===== config.mk =====
export PLATFORM = asap7
export DESIGN_NAME = sd_fifo_tx_filler
export DESIGN_NICKNAME = d
export VERILOG_FILES = /design/src/rtl/sd_pkg.sv /design/src/rtl/sd_tx_fifo_sync.sv /design/src/rtl/sd_fifo_tx_filler.sv
export SDC_FILE = /design/constraint.sdc
export NUM_CORES = 1
export LEC_CHECK = 0
export BUFFER_PORTS_ARGS = -buffer_cell BUFx2_ASAP7_75t_R
export CELL_PAD_IN_SITES_DETAIL_PLACEMENT = 2
export CELL_PAD_IN_SITES_GLOBAL_PLACEMENT = 2
export CORE_MARGIN = 1.5
export CORE_UTILIZATION = 43
export CORNER = BC
export DETAILED_ROUTE_END_ITERATION = 8
export PLACE_DENSITY = 0.91
export SETUP_SLACK_MARGIN = 15.0
export SYNTH_ARGS = -nofsm -noshare
export SYNTH_HDL_FRONTEND = slang
export SYNTH_SLANG_ARGS = --single-unit

===== constraint.sdc =====
# times in ps, capacitances in fF
create_clock -name clk -period 590 [get_ports clk]
set_input_delay 59 -clock clk [delete_from_list [all_inputs] [get_ports clk]]
set_output_delay 59 -clock clk [all_outputs]
set_load 0.5 [all_outputs]

===== src/rtl/sd_pkg.sv =====
// Shared SD host constants and types.
//   SD_BUS_W       : system bus data/address width
//   MEM_OFFSET     : byte step of the bus address per transferred word
//   WB_CTI_CLASSIC : Wishbone cycle type for single classic cycles
//   WB_BTE_LINEAR  : Wishbone burst type (unused by classic cycles, driven to 0)
//   tx_fill_state_t: states of the TX filler FSM
package sd_pkg;

  localparam int unsigned SD_BUS_W       = 32;
  localparam logic [31:0] MEM_OFFSET     = 32'd4;
  localparam logic [2:0]  WB_CTI_CLASSIC = 3'b000;
  localparam logic [1:0]  WB_BTE_LINEAR  = 2'b00;

  typedef enum logic [1:0] {
    DIS,
    IDLE,
    BUS
  } tx_fill_state_t;

endpackage


===== src/rtl/sd_tx_fifo_sync.sv =====
// Single-clock show-ahead FIFO with registered status and head word.
//   clk, rst : clock, synchronous active-high reset
//   flush    : synchronous clear of contents (same effect as rst)
//   wr, d    : push request and data
//   rd       : pop request; ignored when empty
//   q        : head word, registered, valid while empty=0
//   full     : Depth words stored
//   empty    : no words stored
//   count    : number of words stored
module sd_tx_fifo_sync #(
  parameter  int unsigned Depth = 8,
  parameter  int unsigned Width = 32,
  localparam int unsigned PtrW  = $clog2(Depth),
  localparam int unsigned CntW  = PtrW + 1
) (
  input  logic             clk,
  input  logic             rst,
  input  logic             flush,
  input  logic             wr,
  input  logic [Width-1:0] d,
  input  logic             rd,
  output logic [Width-1:0] q,
  output logic             full,
  output logic             empty,
  output logic [CntW-1:0]  count
);

  logic [Width-1:0] mem_q [Depth];
  logic [PtrW-1:0]  wr_ptr_q, wr_ptr_d, rd_ptr_q, rd_ptr_d;
  logic [CntW-1:0]  count_q, count_d;
  logic [Width-1:0] q_q, q_d;
  logic             full_q, full_d, empty_q, empty_d;
  logic             do_wr, do_rd;

  always_comb begin
    do_rd    = rd & ~empty_q;
    // A push into a full FIFO is allowed only when a pop frees the slot in the same cycle.
    do_wr    = wr & (~full_q | do_rd);
    wr_ptr_d = wr_ptr_q;
    rd_ptr_d = rd_ptr_q;
    count_d  = count_q;
    q_d      = q_q;

    if (do_wr) wr_ptr_d = wr_ptr_q + PtrW'(1);
    if (do_rd) rd_ptr_d = rd_ptr_q + PtrW'(1);

    if (do_wr && !do_rd) begin
      count_d = count_q + CntW'(1);
    end else if (!do_wr && do_rd) begin
      count_d = count_q - CntW'(1);
    end

    // Head register: the next stored word after a pop, or the pushed word when it
    // lands at the head (push into empty, or push+pop with a single word stored).
    if (do_rd) begin
      if (count_q == CntW'(1)) begin
        if (do_wr) q_d = d;
      end else begin
        q_d = mem_q[rd_ptr_d];
      end
    end else if (do_wr && empty_q) begin
      q_d = d;
    end

    if (flush) begin
      wr_ptr_d = '0;
      rd_ptr_d = '0;
      count_d  = '0;
      q_d      = '0;
    end

    full_d  = (count_d == CntW'(Depth));
    empty_d = (count_d == '0);
  end

  always_ff @(posedge clk) begin
    if (rst) begin
      wr_ptr_q <= '0;
      rd_ptr_q <= '0;
      count_q  <= '0;
      q_q      <= '0;
      full_q   <= 1'b0;
      empty_q  <= 1'b1;
    end else begin
      wr_ptr_q <= wr_ptr_d;
      rd_ptr_q <= rd_ptr_d;
      count_q  <= count_d;
      q_q      <= q_d;
      full_q   <= full_d;
      empty_q  <= empty_d;
    end
  end

  always_ff @(posedge clk) begin
    if (do_wr && !flush) mem_q[wr_ptr_q] <= d;
  end

  assign q     = q_q;
  assign full  = full_q;
  assign empty = empty_q;
  assign count = count_q;

endmodule


===== src/rtl/sd_fifo_tx_filler.sv =====
// TX-direction DMA filler: a read-only Wishbone master that fetches words from
// adr onward and pushes them into a local FIFO popped by the SD serial transmitter.
//   clk, rst          : clock, synchronous active-high reset
//   m_wb_*            : Wishbone classic master (read only, one cycle outstanding)
//   en, adr           : transfer enable and base byte address
//   rd, dat_o         : serial-side pop and show-ahead head word
//   full, empty       : FIFO status (registered)
//   underflow         : sticky flag, rd seen on an empty FIFO; cleared while en=0
module sd_fifo_tx_filler
  import sd_pkg::*;
#(
  parameter int unsigned FIFO_DEPTH = 8
) (
  input  logic                clk,
  input  logic                rst,
  output logic [SD_BUS_W-1:0] m_wb_adr_o,
  output logic                m_wb_we_o,
  input  logic [SD_BUS_W-1:0] m_wb_dat_i,
  output logic                m_wb_cyc_o,
  output logic                m_wb_stb_o,
  input  logic                m_wb_ack_i,
  output logic [2:0]          m_wb_cti_o,
  output logic [1:0]          m_wb_bte_o,
  input  logic                en,
  input  logic [SD_BUS_W-1:0] adr,
  input  logic                rd,
  output logic [SD_BUS_W-1:0] dat_o,
  output logic                full,
  output logic                empty,
  output logic                underflow
);

  localparam int unsigned CntW = $clog2(FIFO_DEPTH) + 1;

  tx_fill_state_t      state_q, state_d;
  logic                cyc_q, cyc_d;
  logic [SD_BUS_W-1:0] offset_q, offset_d;
  logic                underflow_q, underflow_d;
  logic                push, flush, slot_free;
  logic                fifo_full, fifo_empty;
  logic [CntW-1:0]     fifo_count;

  // A pop in the same cycle frees a slot, so a full FIFO being drained may start a fetch.
  assign slot_free = (fifo_count < CntW'(FIFO_DEPTH)) | (rd & ~fifo_empty);
  // Dropping en flushes on the very next edge, not one cycle later from DIS.
  assign flush     = ~en | (state_q == DIS);

  always_comb begin
    state_d     = state_q;
    cyc_d       = cyc_q;
    offset_d    = offset_q;
    underflow_d = underflow_q;
    push        = 1'b0;

    if (!en) begin
      state_d     = DIS;
      cyc_d       = 1'b0;
      offset_d    = '0;
      underflow_d = 1'b0;
    end else begin
      unique case (state_q)
        DIS: begin
          state_d     = IDLE;
          underflow_d = 1'b0;
        end
        IDLE: begin
          underflow_d = underflow_q | (rd & fifo_empty);
          if (slot_free) begin
            state_d = BUS;
            cyc_d   = 1'b1;
          end
        end
        BUS: begin
          underflow_d = underflow_q | (rd & fifo_empty);
          if (m_wb_ack_i) begin
            push     = 1'b1;
            cyc_d    = 1'b0;
            offset_d = offset_q + MEM_OFFSET;
            state_d  = IDLE;
          end
        end
        default: begin
          state_d = DIS;
          cyc_d   = 1'b0;
        end
      endcase
    end
  end

  always_ff @(posedge clk) begin
    if (rst) begin
      state_q     <= DIS;
      cyc_q       <= 1'b0;
      offset_q    <= '0;
      underflow_q <= 1'b0;
    end else begin
      state_q     <= state_d;
      cyc_q       <= cyc_d;
      offset_q    <= offset_d;
      underflow_q <= underflow_d;
    end
  end

  sd_tx_fifo_sync #(
    .Depth (FIFO_DEPTH),
    .Width (SD_BUS_W)
  ) u_fifo (
    .clk   (clk),
    .rst   (rst),
    .flush (flush),
    .wr    (push),
    .d     (m_wb_dat_i),
    .rd    (rd),
    .q     (dat_o),
    .full  (fifo_full),
    .empty (fifo_empty),
    .count (fifo_count)
  );

  assign m_wb_adr_o = adr + offset_q;
  assign m_wb_we_o  = 1'b0;
  assign m_wb_cyc_o = cyc_q;
  assign m_wb_stb_o = cyc_q;
  assign m_wb_cti_o = WB_CTI_CLASSIC;
  assign m_wb_bte_o = WB_BTE_LINEAR;
  assign full       = fifo_full;
  assign empty      = fifo_empty;
  assign underflow  = underflow_q;

endmodule

# --- Yosys cells after proc, flatten, opt, wreduce, memory -nomap -nowiden ---
# Memories as Yosys holds them, arrays and structs flattened.
# Cells that the tools add are included.
op_classes:
  n_addsub: 6
  order_cmp: 1
  eq_ne: 7
  mux: 20
  bitwise: 11
  reduce_logical: 18
op_table:
  columns: ["op", "n"]
  rows:
  - ["2-to-1 mux 32 bit", 4]
  - ["adder 32 x 3 -> 32 bit, second input constant", 1]
  - ["adder 32 bit", 1]
  - ["2-to-1 mux 4 bit", 3]
  - ["2-to-1 mux 1 bit", 7]
  - ["adder 3 x 1 -> 3 bit, second input constant", 2]
  - ["case mux 2 bit (3 select lines)", 1]
  - ["AND reduction 2 bit", 3]
  - ["OR reduction 2 bit", 3]
  - ["adder 4 x 1 -> 4 bit, second input constant", 1]
  - ["== test 4 x 1 -> 1 bit, second input constant", 1]
  - ["== test 4 bit, second input constant", 1]
  - ["logical AND 1 bit", 4]
  - ["zero test 4 bit", 1]
  - ["less-than comparator 4 bit, second input constant", 1]
  - ["2-to-1 mux 2 bit", 2]
  - ["inequality test 2 bit, second input constant", 2]
  - ["NOT 1 bit", 4]
  - ["bitwise OR 1 bit", 4]
  - ["nonzero test 2 bit", 2]
  - ["subtractor 4 x 1 -> 4 bit, second input constant", 1]
  - ["AND 1 bit", 3]
  - ["zero test 1 bit", 3]
  - ["2-to-1 mux 3 bit", 1]
  - ["7 further kinds", 7]
word_totals:
  reg_bits: 80
  ram_bits: 256
  inputBits: 69
  output_inout_bits: 75
  elab_cells: 74
  mem_count: 1
mem_list:
  columns: ["name", "words", "word_bits", "rd", "rd_clocked_by_memory_dff", "write_ports", "line", "source"]
  rows:
  - ["u_fifo.mem_q", 8, 32, 1, 0, 1, "sd_tx_fifo_sync.sv:28", "logic [Width-1:0] mem_q [Depth];"]

# --- Depth between registers and ports, before layout ---
# Gate-level depths: netlist of the first run.
logic_depth:
  ltp_word: 10
  mapped_depth: 9
  ltp_nobuf: 9

# --- Modules after synthesis ---
# Synthesis of the first run repeated with hierarchy kept, for this count alone.
unflattened:
  hier_cells: 2078
  area_unflattened_um2: 260.355
by_module_without_submodules:
  columns: ["mod", "instances", "cells_per_inst", "area_each_um2", "seq_area_each_um2"]
  rows:
  - ["sd_tx_fifo_sync", 1, 1622, 206.278, 87.480]
  - ["sd_fifo_tx_filler", 1, 456, 54.077, 9.914]

# --- Worst setup path after synthesis of the first run ---
# OpenSTA, ideal clock, no wires.
synth_path:
  kind: "register to output"
  startpoint: "reg offset_q[2]"
  endpoint: "out m_wb_adr_o[30]"
  t_arrival_ps: 224.8
  t_required_ps: 531.0
  slack_ps: 306.2
  path_stages_with_launch: 10
  path_buffers: 0
  cell_sequence: "DFFHQNx1 -> INVx1 -> AND2x2 -> FAx1 -> MAJx2 -> OAI21x1 -> AO211x2 -> AOI211x1 -> OA21x2 -> OA211x2"
synth_between:
  elab_chain_cells: 1
synth_lines:
  columns: ["element", "line", "source"]
  rows:
  - ["start: declaration", "sd_fifo_tx_filler.sv:37", "logic [SD_BUS_W-1:0] offset_q, offset_d;"]
  - ["start signal: assignment", "sd_fifo_tx_filler.sv:99", "offset_q <= offset_d;"]
  - ["adder 32 bit", "sd_fifo_tx_filler.sv:120", "assign m_wb_adr_o = adr + offset_q;"]
  - ["end: declaration", "sd_fifo_tx_filler.sv:16", "output logic [SD_BUS_W-1:0] m_wb_adr_o,"]
# Every way passes these cells.

# --- Final worst setup path of the first run ---
# Same ends and word-level chain as after synthesis.

==> results of run 1 <==
## path summary, 6_finish.rpt
check	start	to	slack (ps)	depth (start not counted)
setup reg to reg	u_fifo.empty$_SDFF_PP1_	u_fifo.q[17]$_SDFFE_PP0P_	216	7
hold / removal	m_wb_dat_i[1]	u_fifo.mem_q[5][1]$_DFFE_PP_	11	2
setup / recovery	offset_q[2]$_SDFFE_PP0P_	m_wb_adr_o[30]	196	10
hold reg to reg	u_fifo.mem_q[0][13]$_DFFE_PP_	u_fifo.mem_q[0][13]$_DFFE_PP_	47	2
## state kept, by name (all words and copies together), names as in the netlist
signal and flops:
u_fifo.mem_q 256, u_fifo.empty 1, underflow 1, u_fifo.q 32, u_fifo.count 4, state_q 2
u_fifo.wr_ptr_q 3, u_fifo.rd_ptr_q 3, offset_q 30, m_wb_cyc_o 1, u_fifo.full 1
## power groups by stage
stage | Combinational, W | Sequential, W | Clock (W)
floorplan | 0.000147 | 0.000940 | 0
global placement | 0.000169 | 0.000942 | 0
detailed placement | 0.000172 | 0.000942 | 0
CTS | 0.000173 | 0.000913 | 0.000652
global route | 0.000181 | 0.000912 | 0.000673
finish | 0.000173 | 0.000912 | 0.000646
## cell type report
class	count	share of cell area [%]
Sequential cell	334	35.74
Tap cell	180	1.926
Clock inverter	3	0.2408
Inverter	187	3.002
Timing Repair Buffer	145	4.008
Multi-Input combinational cell	1426	52.41
Tie cell	6	0.09631
Clock buffer	27	2.579
## kinds of logic after synthesis
family	count (synthesis)	synth area share, %
and+or+nand+nor	692	23.51
AOI/OAI and AO/OA	651	26.13
buffers and inverters	357	7.894
DFF	334	37.37
xor gates and xnor gates	77	4.739
adders and majority gates	6	0.3301
other	1	0.01678
## metal layers
| layer | part of all wire (%) | global-route usage [%] |
|---|---|---|
| M2 | 41 | 21.19 |
| M3 | 51 | 20.25 |
| M4 | 5.6 | 1.269 |
| M5 | 2.5 | 1.607 |
| M6 | 0 | 0.008045 |
| M7 | 0 | 0 |
## placed cells by master (no fill, tap or decap), drive strengths merged, types with 21 or more instances in the layout
cell type,netlist,final
BUF,170,172
XNOR2,62,62
NOR2,270,270
NAND2,161,161
DFFHQN,334,334
AND2,108,108
AO21,352,352
OR2,26,26
AOI21,37,37
OR3,60,60
INV,187,189
AND3,41,41
OA21,21,21
OA211,177,177
## through the flow
stage                     util, %  setup slack [ps]
after floorplan                 -             306.2
after global placement      44.35             212.2
after detailed placement    44.35             201.8
after CTS                   45.64             192.0
after global routing        45.64             183.8
final                       45.64             196.1
==> flow_results.org, run 1 <==
** Power and ir drop
- Logic pwr share :: between 10% and 20%
- P_leak :: 187.2 nW
- The completed layout was analyzed and its total power is 0.001730 W.
- Power Dens Cells :: 6350 mW/mm2
- Internal power comes to 0.001329 W.
- Switching part of the total :: 23.18%
- Switching pwr :: roughly 0.0004 W
- The share of total power dissipated in sequential elements is 52.7%.
- The clock network accounts for 37.3% of the total power.
- Worst IR Drop VDD :: 0.002475 V

** Cells and area
- Layout Area Growth over Synthesis :: 4.560%
- Layout Cells excl Fill :: around 2.3k
- Final-layout fill cell count :: 3,733
- After routing the design area is 272.5 um2.
- The post-route netlist has around 29% of its cells at a drive strength greater than 1.
- Antenna diode instance count :: 0
- For this run, the post-layout net count is between 2k and 2.5k.
- The sequential cells in the finished layout cover a total of 97.39 um2.
- In the final layout, the multi-input gates occupy 142.8 um2.

** Timing
- Setup repair after global routing left no endpoint under its margin.
- The worst path needs 393.9 ps of the cycle, external delays included.
- The final hold violation count came to 0.
- Setup violations remaining at the end of the flow were counted as 0.
- Final period util :: between 60% and 70%
- Rel. slew slack :: 19.85%
- Least-Margin Pin Slew :: around 260 ps
- For the final routed database, the setup TNS stands at 0 ps.
- Worst hold slack after final layout :: 11.04 ps
- Based on the critical path, the design can be clocked at up to 2539 MHz.
- Setup clock skew after layout :: between 6 and 7 ps
- Number of pins exceeding their max-slew limit in the final report :: 0

** Synthesis
- Of the synthesized area, sequential elements account for ~37%.
- After synthesis the netlist holds a flip-flop and latch count of 334.
- Synthesis instantiated 39 different standard cells from the library.
- Yosys warning total :: 1
- Fraction of synthesized cell area taken by the top area cell type :: between 30% and 40%
- Synthesized area per cell :: 0.1230 um2
- After synthesis, the share of flip-flops with an asynchronous set or reset is 0%.
- Flip-flop cell with the highest count after synthesis :: DFFHQNx1_ASAP7_75t_R
- After synthesis, the most frequently instantiated cells are AO21x1_ASAP7_75t_R, DFFHQNx1_ASAP7_75t_R, NOR2x1_ASAP7_75t_R.
- Biggest area contributors in the synthesized netlist :: DFFHQNx1_ASAP7_75t_R, AO21x1_ASAP7_75t_R, NOR2x1_ASAP7_75t_R
- Cell type with the highest aggregate area in the netlist :: DFFHQNx1_ASAP7_75t_R
- After synthesis the cells add up to about 260 um2.
- Most repeated cell in the gate-level netlist after synthesis :: AO21x1_ASAP7_75t_R
- In the synthesized netlist, the number of instances is 2,118.

** Global routing
- Total routing resource utilization after global routing :: 9.221%
- Global-route wire length before repair :: 9.338 mm
- Via count of the first global-routing pass :: 17.71k
- Entering global routing, the biggest net connects 66 pins.
- Overflow after GRT :: 0

** Clock tree
- Count of hold buffers inserted by post-cts repair :: 0
- The number of clock buffers added by TritonCTS is 19.
- CTS built an H-tree with a depth of 1.
- CTS tree :: built
- Cell at the root of the clock tree :: BUFx8_ASAP7_75t_R
- Post CTS Setup Buffer Count :: 0
- Maximum count of clock buffers along a single path :: 3
- Count of cells resized by post-cts repair :: 0
- Clock latency on the worst-skew pair :: between 60 and 70 ps
- Clock Sinks :: approximately 330
- Clock slew seen by the registers of the worst setup and hold paths :: 17 ps

** Die
- I/O pins :: 144
- Die W :: 27.62 um
- Number of placement rows :: 90
- Measured along the y axis, the die boundary spans 27.62 um.
- Die Area :: 762.8 um2
- In this run the standard cell core region covers 597.1 um2.
- Once the floorplan was initialized, standard cells occupied 43.65% of the core.

** Place
- In this run the tool buffered the top-level ports with 133 buffer cells.
- After detailed placement, the design holds a cell count of between 2k and 2.5k.
- Routability-driven placement finished with a final weighted congestion of 0.5580.
- Area post-placement :: around 260 um2
- Final HPWL DP :: 3.910 mm

** Setup path
- Crit path capture type :: primary output
- For the worst setup path, the data required time is 531 ps.
- Crit path buf inv count :: 2
- The worst setup path is launched from a flip-flop.
- CP Max Fanout :: 6
- The cell family contributing the most delay on the critical path is compound AO/OA/AOI/OAI gates.
- Critical Setup Path Class :: flip-flop to primary output
- On the critical path, the stage with the largest delay is an instance of DFFHQNx1_ASAP7_75t_R.
- The largest single stage delay on the critical path is 53 ps.
- Data arrives at the worst endpoint at 335 ps.
- The signal on the critical path passes through INVx1 -> AND2x2 -> FAx1 -> MAJx2 -> OAI21x1 -> AO211x2 -> AOI211x1 -> OA21x2 -> OA211x2 -> BUFx2.

** Detailed routing
- The count of nets left with antenna violations once routing finished came out at 0.
- Wire segments on M4 add up to 335 um in the final route.
- DRT Pass-1 Iters :: 4
- The detailed router placed ~18k vias in this run.
- Final Routed Wirelength :: 6.019 mm
- Total routed wire length on the M2 layer :: 2.461 mm
- DRC violations left :: 0
- In the detailed route, the total length drawn on M3 is 3.073 mm.
- First-iteration detailed-routing DRC count :: 359
- Dividing the detail-routed wire length by the instance count gives 2.608 um.
- Detailed-route vias per instance :: 7.801

** Hold path
- The tightest min-delay check is of the input pin to flip-flop type.

** Outcome
- The run finished with clean final reports.

** Run
- Number of maximum-capacitance violations :: 0
Power figures use the tool's default switching activity.
==> inputs of run 2 (changes only) <==
--- a/config.mk
+++ b/config.mk
@@ -9,10 +9,10 @@
 export CELL_PAD_IN_SITES_DETAIL_PLACEMENT = 2
 export CELL_PAD_IN_SITES_GLOBAL_PLACEMENT = 2
 export CORE_MARGIN = 1.5
-export CORE_UTILIZATION = 43
+export CORE_UTILIZATION = 36
 export CORNER = BC
 export DETAILED_ROUTE_END_ITERATION = 8
-export PLACE_DENSITY = 0.91
+export PLACE_DENSITY = 0.82
 export SETUP_SLACK_MARGIN = 15.0
 export SYNTH_ARGS = -nofsm -noshare
 export SYNTH_HDL_FRONTEND = slang
==> constraint.sdc (replaced) <==
# times in ps, capacitances in fF
create_clock -name clk -period 330 [get_ports clk]
set_input_delay 33 -clock clk [delete_from_list [all_inputs] [get_ports clk]]
set_output_delay 33 -clock clk [all_outputs]
set_load 0.5 [all_outputs]
==> flow_results.org, run 2 (synthesized netlist as in run 1, its figures left out) <==
** Outcome
- Run status: finished, violations left (was finished clean).
- The final reports fail on negative setup slack.

** Power and ir drop
- Logic pwr share :: 10.5% (was 10.0%)
- Worst IR Drop VDD :: 0.004085 V (was 0.002475 V)
- The leakage dissipation came to 202.2 nW (was 187.2 nW).
- Internal Dissipation :: 0.002470 W (was 0.001329 W)
- The switching power of the nets came to 0.0007200 W (was 0.0004010 W).
- The switching share of power was 22.57% (was 23.18%).
- Power Dens Cells :: 11,110 mW/mm2 (was 6350 mW/mm2)
- Register share of total power :: 51.1% (was 52.7%)
- Total power :: 0.003190 W (was 0.001730 W)
- The relative contribution of the clock network to total power was 38.5% (was 37.3%).

** Timing
- Setup repair after global routing missed its margin: true (was false).
- Least-Margin Pin Slew :: 133.2 ps (was 256.5 ps)
- The worst setup slack after layout was -3.245 ps (was 196.1 ps).
- Subtracting the final worst setup slack from the clock period gives 333.2 ps.
- The setup TNS is -9.502 ps (was 0 ps).
- The final count of pins violating max slew is 0 (unchanged).
- Final period util :: 101.0%
- Setup clock skew after layout :: 8.164 ps (was 6.873 ps)
- Timing would allow up to about 3000 MHz.
- Count of endpoints failing hold in the final timing report :: 0 (unchanged)
- The total setup violations reported at the end of the flow is 5 (was 0).
- Rel. slew slack :: 58.39% (was 19.85%)

** Global routing
- The M2 usage in global routing was 19.36% (was 21.19%).
- M4 track utilization from global routing :: 1.197% (was 1.269%)
- Maximum number of pins on one net before global-route repair :: 45 (was 66)
- The most congested layer reported by global routing is M2 (unchanged).
- The global-route wire length before repair was 9.823 mm (was 9.338 mm).
- The total grt overflow is 0 (unchanged).
- M3 Track Usage GR :: 18.20% (was 20.25%)
- The via count of the first global-routing pass came to 18.32k (was 17.71k).
- Total routing resource utilization after global routing :: 8.315% (was 9.221%)

** Cells and area
- The net count reported at finish was 2,320 (was 2,189).
- The top register by number of flip-flops is u_fifo.mem_q (unchanged).
- The fraction of layout cells with a size suffix above 1 came to 33.88% (was 28.99%).
- The utilization of the core after routing came to 39.96% (was 45.64%).
- Leading cell type in the layout, fill and taps excluded :: AO21x1_ASAP7_75t_R (unchanged)
- The area overhead of the layout relative to synthesis is 10.22% (was 4.560%).
- Max reg flops :: 256 (unchanged)
- The number of diodes came to 0 (unchanged).
- Most frequent cells in the layout: AO21x1_ASAP7_75t_R, DFFHQNx1_ASAP7_75t_R, NOR2x1_ASAP7_75t_R, INVx1_ASAP7_75t_R, BUFx2_ASAP7_75t_R (was AO21x1_ASAP7_75t_R, DFFHQNx1_ASAP7_75t_R, NOR2x1_ASAP7_75t_R, INVx1_ASAP7_75t_R, OA211x2_ASAP7_75t_R).

** Place
- Global placement routability congestion :: 0.5478 (was 0.5580)
- Worst slack at placement :: 38.81 ps (was 201.8 ps)
- Final HPWL DP :: 4.282 mm (was 3.910 mm)
- Number of port buffers :: 133 (unchanged)

** Clock tree
- The insertion delay to the later sink of the worst-skew pair was 69 ps (was 70 ps).
- The count of H-tree levels built during CTS was 1 (unchanged).
- Clock Sinks :: 334 (unchanged)
- The total clock buffers created by CTS is 19 (unchanged).
- Cell at the root of the clock tree :: BUFx8_ASAP7_75t_R (unchanged)
- The maximum count of clock buffers along a single path is 3 (unchanged).
- Clock slew seen by the registers of the worst setup and hold paths :: 15 ps (was 17 ps)
- CTS tree :: built (unchanged)

** Detailed routing
- Via count :: 18.51k (was 18.01k)
- The number of routed nets with antenna violations was 0 (unchanged).
- The routed via count divided by cell count was 7.376 (was 7.801).
- DRC violations left :: 0 (unchanged)
- The routed wire length per instance came to 2.548 um (was 2.608 um).
- DRT Pass-1 Iters :: 6 (was 4)
- The detailed router's first-iteration violation count came to 391 (was 359).
- The total wire length after detailed routing was 6.394 mm (was 6.019 mm).

** Setup path
- CP top delay family :: simple AND/OR/NAND/NOR gates (was compound AO/OA/AOI/OAI gates)
- The startpoint class of the critical path is a flip-flop (unchanged).
- Worst path cell trace :: INVx1 -> AND2x2 -> FAx1 -> MAJx2 -> OA211x2 -> OR3x1 -> NAND3x1 -> AO21x1 -> XOR2x2 -> BUFx3 (was INVx1 -> AND2x2 -> FAx1 -> MAJx2 -> OAI21x1 -> AO211x2 -> AOI211x1 -> OA21x2 -> OA211x2 -> BUFx2)
- Largest stage delay on the critical path :: 39 ps (was 53 ps)
- The total stage count of the critical path was 10 (unchanged).
- The master of the slowest instance on the critical path was DFFHQNx1_ASAP7_75t_R (unchanged).
- Crit path capture type :: primary output (unchanged)
- Crit path buf inv count :: 2 (unchanged)
- Data arrival time of the critical path :: 300 ps (was 335 ps)
- The data required time at the worst endpoint was 297 ps (was 531 ps).
- Critical Setup Path Class :: flip-flop to primary output (unchanged)
- CP Max Fanout :: 4 (was 6)
- The depth of the most critical reg-to-reg path was 7 (unchanged).

** Die
- CORE AREA :: 718.8 um2 (was 597.1 um2)
- Die Area :: 894.3 um2 (was 762.8 um2)
- Number of placement rows :: 99 (was 90)
- The die span in y was 29.91 um (was 27.62 um).
- The initial core utilization came to 36.25% (was 43.65%).
- I/O pins :: 144 (unchanged)
- The die span in x is 29.91 um (was 27.62 um).

** Hold path
- The class of the most critical hold timing path was input pin to flip-flop (unchanged).
- The cell count of the worst hold path is 3 (was 2).

** Run
- The count of maximum capacitance violations came to 0 (unchanged).
## run 2: cell types whose count changed in the layout (fill, tap and decap cells not counted), moves of 4 or more
cell                  before  now
BUFx3_ASAP7_75t_R          9   76
BUFx6f_ASAP7_75t_R         3   22
INVx2_ASAP7_75t_R          0    5
DFFHQNx1_ASAP7_75t_R     334  326
INVx1_ASAP7_75t_R        187  181
BUFx2_ASAP7_75t_R        133  181
DFFHQNx2_ASAP7_75t_R       0    8
BUFx4f_ASAP7_75t_R         6    2
## run 2: through the flow
stage	hold WS (ps)	cells	instance area, um2
detailed placement	48.63	2382	270.9
finish	2.549	2509	287.2
global route	0.06051	2509	287.2
CTS	0.2159	2502	286.3
global placement	46.54	2382	270.9
floorplan	44.08	2123	260.8
## run 2: area by class of cell
cell class | instances | area, um2
fill | 4327 | 431.6
inverter | 187 | 8.281
clock buffer | 29 | 7.888
sequential | 334 | 97.51
multi-input combinational | 1426 | 143.0
tie | 6 | 0.2624
tap | 248 | 7.232
timing repair buffer | 276 | 22.83
clock inverter | 3 | 0.2479
## run 2: metal layers
metal / wire length [um] / vias to the layer above
M1: - / 7323
M2: 2691 / 10480
M3: 3249 / 587
M4: 329 / 116
M5: 125 / 0
M6: 0 / 0
M7: 0 / -
## run 2: timing repair
item | CTS | global route
setup endpoints to repair | 23 | 20
pin swaps | 37 | 18
hold buffers | 67 | 0
setup buffers | 21 | 7
gates cloned | 0 | 0
gates resized for setup | 32 | 10
endpoints found under the hold margin | 259 | 0
## run 2: path summary, 6_finish.rpt
check / from / end / slack, ps
worst max-delay path: offset_q[2]$_SDFFE_PP0P_ / m_wb_adr_o[24] / -3
worst min-delay path: m_wb_dat_i[22] / u_fifo.mem_q[0][22]$_DFFE_PP_ / 3
worst max register to register: state_q[0]$_SDFFE_PP0P_ / offset_q[31]$_SDFFE_PP0P_ / 38
worst min register to register: u_fifo.mem_q[0][13]$_DFFE_PP_ / u_fifo.mem_q[0][13]$_DFFE_PP_ / 49
## run 2: worst reg2reg max path: stages, from the launching register on
cell	delay, ps
DFFHQNx1_ASAP7_75t_R	53
NAND2x1_ASAP7_75t_R	24
OR5x1_ASAP7_75t_R	46
OR4x1_ASAP7_75t_R	44
OR5x1_ASAP7_75t_R	48
OR3x1_ASAP7_75t_R	28
XOR2x2_ASAP7_75t_R	27
AND2x4_ASAP7_75t_R	13
## run 2: power groups by stage
stage	clock (W)	sequential, W	combinational, W
after floorplan	0	0.00168	0.000262
after global placement	0	0.00168	0.000305
after detailed placement	0	0.00168	0.000310
after CTS	0.00124	0.00163	0.000333
after global routing	0.00128	0.00163	0.000349
final	0.00123	0.00163	0.000333
==> inputs of run 3 (changes only) <==
--- a/config.mk
+++ b/config.mk
@@ -14,6 +14,7 @@
 export DETAILED_ROUTE_END_ITERATION = 8
 export PLACE_DENSITY = 0.82
 export SETUP_SLACK_MARGIN = 15.0
+export SKIP_CTS_REPAIR_TIMING = 1
 export SYNTH_ARGS = -nofsm -noshare
 export SYNTH_HDL_FRONTEND = slang
 export SYNTH_SLANG_ARGS = --single-unit
==> flow_results.org, run 3 (synthesized netlist as in run 1, its figures left out) <==
** Outcome
- Run status :: finished, violations left (unchanged)
- Violated checks :: negative setup slack (unchanged)

** Global routing
- The total routing usage reported by global routing came to 8.158% (was 8.315%).
- The total grt overflow is 0 (unchanged).
- The global-route wire length before repair is 9.630 mm (was 9.823 mm).
- Maximum number of pins on one net before global-route repair :: 45 (unchanged)
- Via count of the first global-routing pass :: 17.86k (was 18.32k)

** Detailed routing
- Detailed-route vias per instance :: 7.406 (was 7.376)
- First-iteration detailed-routing DRC count :: 400 (was 391)
- The detailed-router iteration count before antenna repair came to 6 (unchanged).
- Total routed wire length on the M2 layer :: 2.689 mm (was 2.691 mm)
- DRC violations left :: 0 (unchanged)
- The total wire length after detailed routing came to 6.349 mm (was 6.394 mm).
- Number of antenna-violating nets in the routed design :: 0 (unchanged)
- Avg WL per Cell :: 2.542 um (was 2.548 um)
- Via count :: 18.50k (was 18.51k)
- The M4 layer wire length in the routed design is 321 um (was 329 um).
- The length of routed M3 wiring came to 3.206 mm (was 3.249 mm).

** Die
- The die span in x was 29.91 um (unchanged).
- The core box area came to 718.8 um2 (unchanged).
- The initial core utilization is 36.25% (unchanged).
- The count of standard-cell rows came to 99 (unchanged).
- The total I/O pin count came to 144 (unchanged).
- Die height :: 29.91 um (unchanged)
- The die area came to 894.3 um2 (unchanged).

** Clock tree
- The clock-pin slew on the worst setup and hold paths was 16 ps (was 15 ps).
- The count of H-tree levels built during CTS came to 1 (unchanged).
- The number of sinks on the clock net is 334 (unchanged).
- The maximum count of clock buffers along a single path is 3 (unchanged).
- The insertion delay to the later sink of the worst-skew pair is 69 ps (about the same).
- Cell at the root of the clock tree :: BUFx8_ASAP7_75t_R (unchanged)
- CTS tree :: built (unchanged)
- Number of CTS-inserted buffers :: 19 (unchanged)

** Power and ir drop
- The total power density per cell area came to 11,140 mW/mm2 (was 11,110 mW/mm2).
- P_leak :: 200.9 nW (was 202.2 nW)
- The relative contribution of the clock network to total power is 38.5% (about the same).
- The part of the power in combinational logic is 10.4% (was 10.5%).
- The worst IR drop on VDD was 0.004074 V (was 0.004085 V).
- The switching power of the nets is 0.0007185 W (was 0.0007200 W).
- The switching share of power is 22.55% (was 22.57%).
- Register share of total power :: 51.1% (about the same)
- Internal Dissipation :: 0.002468 W (was 0.002470 W)

** Timing
- The total setup violations reported at the end of the flow was 7 (was 5).
- Setup repair after global routing missed its margin: true (unchanged).
- The relative max-transition margin came to 58.33% (was 58.39%).
- Number of pins exceeding their max-slew limit in the final report :: 0 (unchanged)
- Final period util :: 102.1% (was 101.0%)
- Least-Margin Pin Slew :: 133.4 ps (was 133.2 ps)
- Worst path setup slack after routing :: -6.893 ps (was -3.245 ps)
- Clock period minus final worst setup slack :: 336.9 ps (was 333.2 ps)
- The setup TNS is -25.34 ps (was -9.502 ps).
- The final worst clock skew came to 8.357 ps (was 8.164 ps).
- Worst hold slack after final layout :: 1.345 ps (was 2.549 ps)
- The final hold violation count was 0 (unchanged).
- Achievable clock frequency :: 2968 MHz (was 3001 MHz)

** Setup path
- Crit path capture type :: primary output (unchanged)
- The worst reg2reg path startpoint is state_q[0]$_SDFFE_PP0P_ (unchanged).
- The startpoint class of the critical path is a flip-flop (unchanged).
- Data arrival time of the critical path :: 304 ps (was 300 ps)
- Critical Setup Path Class :: flip-flop to primary output (unchanged)
- Endpoint required time on the critical path :: 297 ps (about the same)
- CP Max Fanout :: 4 (unchanged)
- Worst path cell trace :: INVx1 -> AND2x2 -> FAx1 -> MAJx2 -> OAI21x1 -> AO211x2 -> AOI211x1 -> OA21x2 -> OA211x2 -> BUFx3 (was INVx1 -> AND2x2 -> FAx1 -> MAJx2 -> OA211x2 -> OR3x1 -> NAND3x1 -> AO21x1 -> XOR2x2 -> BUFx3)
- The source of the critical timing path is offset_q[2]$_SDFFE_PP0P_ (unchanged).
- Largest stage delay on the critical path :: 39 ps (about the same)
- Slowest stage cell on the critical path :: DFFHQNx1_ASAP7_75t_R (unchanged)

** Cells and area
- The area overhead of the layout relative to synthesis came to 9.791% (was 10.22%).
- The combined area of the multi-input logic cells was 142.9 um2 (was 143.0 um2).
- Layout Cells excl Fill :: 2,498 (was 2,509)
- Sequential Area :: 97.51 um2 (unchanged)
- Fin nets :: 2,309 (was 2,320)
- The fraction of layout cells with a size suffix above 1 is 33.42% (was 33.88%).
- The top register by number of flip-flops is u_fifo.mem_q (unchanged).
- The number of flip-flops under the largest register name is 256 (unchanged).
- Leading cell type in the layout, fill and taps excluded :: AO21x1_ASAP7_75t_R (unchanged)
- Final-layout fill cell count :: 4,306 (was 4,327)
- Most frequent cells in the layout: AO21x1_ASAP7_75t_R, DFFHQNx1_ASAP7_75t_R, NOR2x1_ASAP7_75t_R, INVx1_ASAP7_75t_R, OA211x2_ASAP7_75t_R (was AO21x1_ASAP7_75t_R, DFFHQNx1_ASAP7_75t_R, NOR2x1_ASAP7_75t_R, INVx1_ASAP7_75t_R, BUFx2_ASAP7_75t_R).
- Antenna diode instance count :: 0 (unchanged)

** Place
- DP Cell Count :: 2,382 (unchanged)
- The final weighted congestion in routability-driven placement is 0.5478 (unchanged).
- Final HPWL DP :: 4.282 mm (unchanged)
- The total of buffers placed on input and output ports is 133 (unchanged).

** Hold path
- The class of the most critical hold timing path is input pin to flip-flop (unchanged).
- The startpoint of the most critical hold path was m_wb_dat_i[18] (was m_wb_dat_i[22]).

** Run
- Number of maximum-capacitance violations :: 0 (unchanged)
[run 3: per-layer routing]
layer / vias to the layer above / part of all wire (%) / track usage (%)
M1: 7301 / - / -
M2: 10490 / 42 / 19.07
M3: 589 / 50 / 17.60
M4: 117 / 5.1 / 1.257
M5: 0 / 2.1 / 1.371
M6: 0 / 0 / 0
M7: - / 0 / 0
[run 3: power by group through the flow]
stage	clock network [W]	logic (W)	registers (W)
2_1_floorplan	0	0.000262	0.00168
3_3_place_gp	0	0.000305	0.00168
3_5_place_dp	0	0.000310	0.00168
4_1_cts	0.00124	0.000312	0.00163
5_1_grt	0.00128	0.000346	0.00163
6_report	0.00123	0.000330	0.00163
[run 3: path summary, 6_finish.rpt]
kind                                   endpoint  slack [ps]  cells after the start
hold / removal    u_fifo.mem_q[6][18]$_DFFE_PP_           1                      3
setup reg to reg      offset_q[31]$_SDFFE_PP0P_          37                      7
hold reg to reg   u_fifo.mem_q[0][13]$_DFFE_PP_          49                      2
setup / recovery                 m_wb_adr_o[30]          -7                     10
[run 3: metrics by stage]
| stage | worst slack (ps) | total power, W | instance area (um2) | utilization [%] |
|---|---|---|---|---|
| 4_1_cts | -32.26 | 0.003183 | 279.1 | 38.82 |
| 3_5_place_dp | 38.81 | 0.001994 | 270.9 | 37.69 |
| 2_1_floorplan | 48.21 | 0.001943 | 260.8 | - |
| 3_3_place_gp | 41.71 | 0.001988 | 270.9 | 37.69 |
| 6_report | -6.893 | 0.003187 | 286.1 | 39.80 |
| 5_1_grt | -20.85 | 0.003252 | 286.1 | 39.80 |
[run 3: final cells by class]
cell class | count | share of cell area [%]
well taps | 248 | 2.528
clock inverters | 3 | 0.08663
clock buffers | 29 | 2.757
flip-flops and latches | 334 | 34.08
tie cells | 6 | 0.09172
inverters | 187 | 2.884
multi-input cells | 1426 | 49.93
repair buffers | 265 | 7.639
[run 3: critical path, delay by kind of cell (launching register included)]
| kind | cells | cell delay (ps) |
|---|---|---|
| fa+ha+maj | 2 | 41 |
| compound gates | 5 | 111 |
| simple gates | 1 | 17 |
| buf+inv | 2 | 24 |
| flops | 1 | 39 |
